File: src/rtl/instr_fetch_unit_pkg.sv
// Shared encodings for the instruction fetch front end: PC-source selects,
// fetch FSM states and the instruction-word field layout.
package instr_fetch_unit_pkg;

  localparam int WORD_W = 16;

  typedef enum logic [1:0] {
    PCSRC_PC1  = 2'd0,
    PCSRC_ALU  = 2'd1,
    PCSRC_JMP  = 2'd2,
    PCSRC_HOLD = 2'd3
  } pc_src_t;

  typedef enum logic [1:0] {
    FS_IDLE = 2'd0,
    FS_REQ  = 2'd1,
    FS_DONE = 2'd2
  } fetch_state_t;

  // Instruction word field boundaries (inclusive bit positions)
  localparam int OPCODE_HI = 15;
  localparam int OPCODE_LO = 12;
  localparam int RS_HI     = 11;
  localparam int RS_LO     = 10;
  localparam int RT_HI     = 9;
  localparam int RT_LO     = 8;
  localparam int RD_HI     = 7;
  localparam int RD_LO     = 6;
  localparam int FUNC_HI   = 5;
  localparam int FUNC_LO   = 0;
  localparam int IMM_HI    = 7;
  localparam int IMM_LO    = 0;
  localparam int JMP_HI    = 11;
  localparam int JMP_LO    = 0;

endpackage

File: src/rtl/inst_field_decode.sv
// Combinational split of the instruction register into the fields consumed
// by the control unit and datapath.
module inst_field_decode
  import instr_fetch_unit_pkg::*;
#(
  parameter int WIDTH = instr_fetch_unit_pkg::WORD_W
) (
  input  logic [WIDTH-1:0]      ir,
  input  logic [WIDTH-1:JMP_HI+1] pc_region,
  output logic [3:0]            opcode,
  output logic [1:0]            rs,
  output logic [1:0]            rt,
  output logic [1:0]            rd,
  output logic [5:0]            func_code,
  output logic [WIDTH-1:0]      imm_sext,
  output logic [WIDTH-1:0]      jmp_target
);

  assign opcode    = ir[OPCODE_HI:OPCODE_LO];
  assign rs        = ir[RS_HI:RS_LO];
  assign rt        = ir[RT_HI:RT_LO];
  assign rd        = ir[RD_HI:RD_LO];
  assign func_code = ir[FUNC_HI:FUNC_LO];

  assign imm_sext   = {{(WIDTH-IMM_HI-1){ir[IMM_HI]}}, ir[IMM_HI:IMM_LO]};
  // Jumps stay inside the current PC region; only the low bits come from IR
  assign jmp_target = {pc_region, ir[JMP_HI:JMP_LO]};

endmodule

File: src/rtl/instr_fetch_unit.sv
// Front end of the multicycle CPU: owns PC and IR, runs the instruction-memory
// read handshake and exposes the decoded instruction fields.
module instr_fetch_unit #(
  parameter int                           WORD_W   = instr_fetch_unit_pkg::WORD_W,
  parameter logic [WORD_W-1:0]            RESET_PC = '0
) (
  input  logic              clk,
  input  logic              reset,
  input  logic              fetch_start,
  input  logic              pc_write,
  input  logic [1:0]        pc_src,
  input  logic [WORD_W-1:0] alu_out,
  output logic              mem_read,
  output logic [WORD_W-1:0] mem_addr,
  input  logic [WORD_W-1:0] mem_data,
  input  logic              mem_ack,
  output logic              fetch_busy,
  output logic              inst_valid,
  output logic [WORD_W-1:0] pc,
  output logic [WORD_W-1:0] pc_plus1,
  output logic [3:0]        opcode,
  output logic [1:0]        rs,
  output logic [1:0]        rt,
  output logic [1:0]        rd,
  output logic [5:0]        func_code,
  output logic [WORD_W-1:0] imm_sext,
  output logic [WORD_W-1:0] jmp_target,
  output logic [WORD_W-1:0] num_inst
);

  import instr_fetch_unit_pkg::*;

  fetch_state_t      state;
  fetch_state_t      state_next;
  logic [WORD_W-1:0] ir;
  logic [WORD_W-1:0] fetch_addr;
  logic [WORD_W-1:0] pc_next;

  inst_field_decode #(.WIDTH(WORD_W)) u_decode (
    .ir         (ir),
    .pc_region  (pc[WORD_W-1:JMP_HI+1]),
    .opcode     (opcode),
    .rs         (rs),
    .rt         (rt),
    .rd         (rd),
    .func_code  (func_code),
    .imm_sext   (imm_sext),
    .jmp_target (jmp_target)
  );

  always_ff @(posedge clk) begin
    if (reset) begin
      state <= FS_IDLE;
    end else begin
      state <= state_next;
    end
  end

  always_comb begin
    state_next = state;
    mem_read   = 1'b0;
    inst_valid = 1'b0;
    fetch_busy = 1'b0;
    case (state)
      FS_IDLE: begin
        if (fetch_start) state_next = FS_REQ;
      end
      FS_REQ: begin
        mem_read   = 1'b1;
        fetch_busy = 1'b1;
        if (mem_ack) state_next = FS_DONE;
      end
      FS_DONE: begin
        inst_valid = 1'b1;
        fetch_busy = 1'b1;
        state_next = FS_IDLE;
      end
      default: state_next = FS_IDLE;
    endcase
  end

  assign mem_addr = fetch_addr;
  assign pc_plus1 = pc + WORD_W'(1);

  // Jump target is formed from the current (pre-update) PC
  always_comb begin
    pc_next = pc;
    case (pc_src_t'(pc_src))
      PCSRC_PC1:  pc_next = pc_plus1;
      PCSRC_ALU:  pc_next = alu_out;
      PCSRC_JMP:  pc_next = jmp_target;
      PCSRC_HOLD: pc_next = pc;
      default:    pc_next = pc;
    endcase
  end

  // The fetch address is captured once so later PC writes cannot disturb it
  always_ff @(posedge clk) begin
    if (reset) begin
      fetch_addr <= '0;
      ir         <= '0;
      num_inst   <= '0;
      pc         <= RESET_PC;
    end else begin
      if (state == FS_IDLE && fetch_start) fetch_addr <= pc;
      if (state == FS_REQ && mem_ack)      ir <= mem_data;
      if (state == FS_DONE)                num_inst <= num_inst + WORD_W'(1);
      if (pc_write)                        pc <= pc_next;
    end
  end

endmodule
File: config.mk
export PLATFORM = asap7
export DESIGN_NAME = instr_fetch_unit
export DESIGN_NICKNAME = d
export VERILOG_FILES = /design/src/rtl/instr_fetch_unit_pkg.sv /design/src/rtl/inst_field_decode.sv /design/src/rtl/instr_fetch_unit.sv
export SDC_FILE = /design/constraint.sdc
export NUM_CORES = 1
export LEC_CHECK = 0
export ABC_CLOCK_PERIOD_IN_PS = 350
export BUFFER_PORTS_ARGS = -buffer_cell BUFx3_ASAP7_75t_R
export CAP_MARGIN = 20
export CORE_AREA = 1.5 1.5 17.1 9.6
export CORNER = TC
export CTS_CLUSTER_DIAMETER = 50
export DETAILED_ROUTE_END_ITERATION = 8
export DIE_AREA = 0 0 18.6 11.1
export HOLD_SLACK_MARGIN = 8.0
export PLACE_DENSITY = 0.7
export SLEW_MARGIN = 0
export SYNTH_ARGS = -nofsm -noshare
export SYNTH_HDL_FRONTEND = slang
export SYNTH_SLANG_ARGS = --single-unit
File: constraint.sdc
# times in ps, capacitances in fF
create_clock -name clk -period 350 [get_ports clk]
set_input_delay 17.5 -clock clk [delete_from_list [all_inputs] [get_ports clk]]
set_output_delay 17.5 -clock clk [all_outputs]
set_load 5 [all_outputs]
======== Word-level counts from Yosys, hierarchy flattened ========
Index checks and enable logic that the tools add are counted.
storage, ports and cells
  bits in registers ....................... 66
  input bits .............................. 39
  output and inout bits ................... 115
  logic and storage cells ................. 32
operators by class
  add/subtract/negate cells ............... 2
  equality and inequality tests ........... 7
  multiplexer cells ....................... 7
  bitwise logic cells ..................... 2
  reductions and logical operators ........ 8
operators by type and width
  operator                                             count
  one-hot mux 16 bit (3 select lines)                  1
  adder 16 x 1 -> 16 bit, second input constant        2
  equality test 2 bit, second input constant           3
  equality test 2 x 1 -> 1 bit, second input constant  2
  logical NOT 2 bit                                    2
  2-to-1 mux 2 bit                                     2
  inequality test 2 bit, second input constant         2
  one-hot mux 2 bit (2 select lines)                   1
  AND reduction 2 bit                                  2
  2-to-1 mux 1 bit                                     3
  AND reduction 3 bit                                  1
  logical AND 1 bit                                    2
  inverter 1 bit                                       2
  OR reduction 2 bit                                   1

======== Logic depth before layout (Yosys ltp) ========
  depth in word-level cells ............... 3
  gate-level depth with buffers ........... 7
  depth with buffers taken out ............ 5

======== Hierarchy ========
From an unflattened synthesis, not the netlist that was laid out.
second synthesis, totals
  cells, all modules ...................... 496
  area, all modules ....................... 57.926 um^2
modules (own cells, without submodules)
  module             times used  cells an instance  area each (um^2)  seq. area each (um^2)
  instr_fetch_unit   1           448                54.427            19.246
  inst_field_decode  1           48                 3.499             0.000

======== Worst setup path after synthesis ========
No wires, ideal clock.
  kind .................................... register -> register
  start point ............................. register pc[0]
  end point ............................... register pc[15]
  library setup time ...................... 20.3 ps
  arrival ................................. 337.2 ps
  data required time ...................... 329.7 ps
  slack ................................... -7.5 ps
  cell stages (with the launch flop) ...... 8
  path buffers ............................ 2
  clock period less this slack ............ 357.5 ps
  path through ............................ DFFHQNx1 > BUFx6f > OR4x1 > BUFx6f > OR3x2 > OR5x1 > XNOR2x1 > OA211x2
on the way
  longest elaborated chain between the ends .. 2
RTL lines
  what                                 RTL line                 RTL
  start: declaration                   instr_fetch_unit.sv:19   output logic [WORD_W-1:0] pc,
  start signal: assignment             instr_fetch_unit.sv:108  if (pc_write) pc <= pc_next;
  adder 16 x 1 -> 16 bit               instr_fetch_unit.sv:83   assign pc_plus1 = pc + WORD_W'(1);
  net pc_plus1[15]                     instr_fetch_unit.sv:20   output logic [WORD_W-1:0] pc_plus1,
  one-hot mux 16 bit (3 select lines)  instr_fetch_unit.sv:88   case (pc_src_t'(pc_src))
The timed path passes the listed nets, and every way through them passes these cells.
A chain may end at the register's enable or synchronous reset.

======== Worst setup path in the final report ========
  start point ............................. register pc[4]
  end point ............................... output port pc_plus1[15]
on the way
  longest elaborated chain between the ends .. 1
RTL lines
  what                    RTL line
  adder 16 x 1 -> 16 bit  instr_fetch_unit.sv:83
  end: declaration        instr_fetch_unit.sv:20
No other way between the ends.

==> metrics <==
detailed-router iteration count before antenna repair=3; status=finished clean; Crit Path Max Fanout=4; vias in the first global route=approximately 4300; CTS tree=done; largest net degree at the start of global routing=24; Port-buffer cells=between 150 and 200; DR WL/cell=2.132 um; 1st-iter DRT viols=106; CP endpoint kind=output port; setup TNS=0 ps; cts bufs inserted=9; Leak Pwr=76.09 nW; Post-Synthesis Cell Area=about 54 um2; WHS Endpoint=pc[11]; first-pass GRT wire length=~2.3 mm; maxcap violations=0; core footprint=~120 um2; startpoint types=flip-flop; Die W=18.60 um; Worst Tran Pin Value=~130 ps; Non-Filler Instances=699; CTS sink count=between 60 and 70; final period utilization=roughly 98%; sw frac=around 29%; final worst path period need=343.3 ps; total congestion overflow=0; M2 Routed Length=roughly 640 um; final core occ=approximately three fifths; setup ws final=6.684 ps; RePlAce Congestion=~0.57; mean post-synth cell area=approximately 0.12 um2; sequential area share after synthesis=a little over a third; CTS root buf=BUFx4; Vert. Die Dim=roughly 11 um; syn_nets=489; hold_sp=pc_src[1]; effective utilization at floorplan=44.17%; clock-pin slew on the worst setup and hold paths=about 21 ps; cell area power density=around 8800 nW/um2; Yosys Warn Count=1; Worst R2R End=num_inst[8]; final antenna-violating net count=0; row count=29; total placed cells including tap cells=610; Min-Delay Path Class=in -> reg; nets@finish=slightly below 700; critical path arrival=roughly 330 ps; post-DR vias/cell=6.880; DRT Wirelength=around 1.5 mm; Synth cell types=29; worst hold margin=11.41 ps; sequential power share=38.4%; Fill cells=around 600; DRC=0; CTS max path bufs=2; post-synthesis cell count=450; dpl ws=roughly 44 ps; die area=about 210 um2; CP required=about 330 ps; M3 wire length=approximately 570 um; Logic pwr share=28.1%; critical path class=reg -> out; RSZ-0062 raised after global routing=true; Final Hold Vio Count=0; Yosys reg bits=66; clock power share=around 34%; M4 WL post-DR=234 um; number of antenna diodes=0; reg-to-reg startpoint=num_inst[1]; WHS Path Cells=4; H-tree levels=3; vias=4809; Boundary Pins=between 150 and 200; share of layout cells above drive strength 1=55.23%; setup violators final=0; Detailed Place HPWL=between 1 and 1.5 mm; Design Power=about 0.64 mW; Worst R2R Path Depth=5; maximum vdd ir drop=3.280 mV; Fmax achieved=roughly 2900 MHz; Area Growth Syn to Fin=35.67%; design area=between 70 and 80 um2; Cell Int Power=around 0.45 mW; Slew HR=between 50 and 60%; Final Skew=between 4 and 5 ps; sw power=about 0.19 mW; reg2reg setup slack=72 ps; Max Slew Vio Count=0; Clk Latency, worst-skew pair=about 63 ps; Area after DPL=between 60 and 70 um2; all-layer global routing usage=under 10%
## metal layers
layer  part of all wire (%)  up-vias  global-route usage (%)
M5                      3.0        0                   1.650
M1                        -     1837                       -
M3                       38      399                   13.66
M4                       16       62                   5.321
M6                        0        0                       0
M2                       43     2511                   22.11
M7                        0        -                       0
## Yosys cell counts, drive strengths merged
cell type | n | area (um2)
XOR2 | 1 | 0.1604
XNOR2 | 18 | 2.901
NAND2 | 28 | 2.449
AO21 | 37 | 3.237
NAND3 | 1 | 0.1604
OA31 | 1 | 0.2187
OR4 | 8 | 0.8311
AND3 | 13 | 1.137
AND2 | 16 | 1.400
OR5 | 8 | 0.9331
AOI21 | 7 | 0.8165
OA211 | 37 | 4.316
OAI21 | 3 | 0.3499
INV | 74 | 3.237
AOI211 | 3 | 0.5249
NOR3 | 1 | 0.1604
OR2 | 6 | 0.5249
OR3 | 22 | 1.939
AO221 | 1 | 0.1458
NOR2 | 12 | 1.050
BUF | 60 | 4.680
AOI221 | 6 | 1.225
DFFHQN | 66 | 19.25
OA21 | 21 | 2.143
## flip-flops by register name (all words and copies together) (netlist names)
name / count
state: 2
num_inst: 16
pc: 16
mem_addr: 16
ir: 16
## worst max-delay path by stage
stage	startpoint	cells past startpoint	to
CTS	pc[7]	5	pc_plus1[15]
global route	pc[4]	5	pc_plus1[15]
detailed placement	pc[5]	5	pc_plus1[15]
global placement	pc[5]	5	pc_plus1[15]
floorplan	pc[0]	7	pc[15]
finish	pc[4]	5	pc_plus1[15]
## placed cells by master (no fill, tap or decap)
cell type | synthesis | routed
OAI21x1 | 3 | 3
NAND2x1 | 28 | 28
OA21x2 | 21 | 21
DFFHQNx2 | 0 | 2
DFFHQNx1 | 66 | 64
INVx3 | 0 | 1
AND2x2 | 16 | 16
OR4x1 | 7 | 7
OR5x1 | 8 | 8
BUFx3 | 1 | 173
XOR2x2 | 1 | 1
AND3x1 | 13 | 13
AO221x1 | 1 | 1
OA31x2 | 1 | 1
BUFx10 | 0 | 2
BUFx6f | 4 | 1
BUFx4 | 0 | 9
BUFx2 | 55 | 63
OR3x1 | 21 | 21
OA211x2 | 37 | 37
NAND3x1 | 1 | 1
BUFx24 | 0 | 2
XNOR2x1 | 1 | 1
OR2x2 | 6 | 6
AOI21x1 | 7 | 7
AOI211x1 | 3 | 3
NOR3x1 | 1 | 1
AOI221x1 | 6 | 6
OR4x2 | 1 | 1
INVx1 | 74 | 74
XNOR2x2 | 17 | 17
NOR2x1 | 12 | 12
AO21x1 | 37 | 37
OR3x2 | 1 | 1
## cell families after synthesis
group | after synthesis | share of synthesized area (%)
flip-flops | 66 | 35.78
AND/OR/NAND/NOR | 115 | 19.68
AO/OA/AOI/OAI | 116 | 24.13
XOR/XNOR | 19 | 5.693
buffers and inverters | 134 | 14.72
## cell type report
cell class | count | area (um2) | share of cell area [%]
Sequential cell | 66 | 19.27 | 26.41
Clock inverter | 1 | 0.07290 | 0.09990
Timing Repair Buffer | 235 | 19.73 | 27.03
Clock buffer | 15 | 2.347 | 3.217
Tap cell | 58 | 1.691 | 2.318
Multi-Input combinational cell | 250 | 26.62 | 36.48
Inverter | 74 | 3.237 | 4.436
## critical path, cell delays in order, from the launching register on
cell,delay [ps]
DFFHQNx1,56
OR4x2,54
OR3x2,39
OR5x1,59
XNOR2x1,29
BUFx3,27
## repair_timing
action,4_1_cts,5_1_grt
endpoints found under the setup margin,2,3
hold buffers,61,0
setup buffers,4,8
pin swaps,2,3
cloned,0,0
endpoints found under the hold margin,30,0
gates resized for setup,0,1
## power by group through the flow
stage,Sequential [mW],Combinational (mW),Clock (mW)
2_1_floorplan,0.255,0.118,0
3_3_place_gp,0.256,0.163,0
3_5_place_dp,0.256,0.164,0
4_1_cts,0.246,0.178,0.216
5_1_grt,0.247,0.187,0.223
6_report,0.246,0.180,0.215
(Power assumes the default switching activity.)
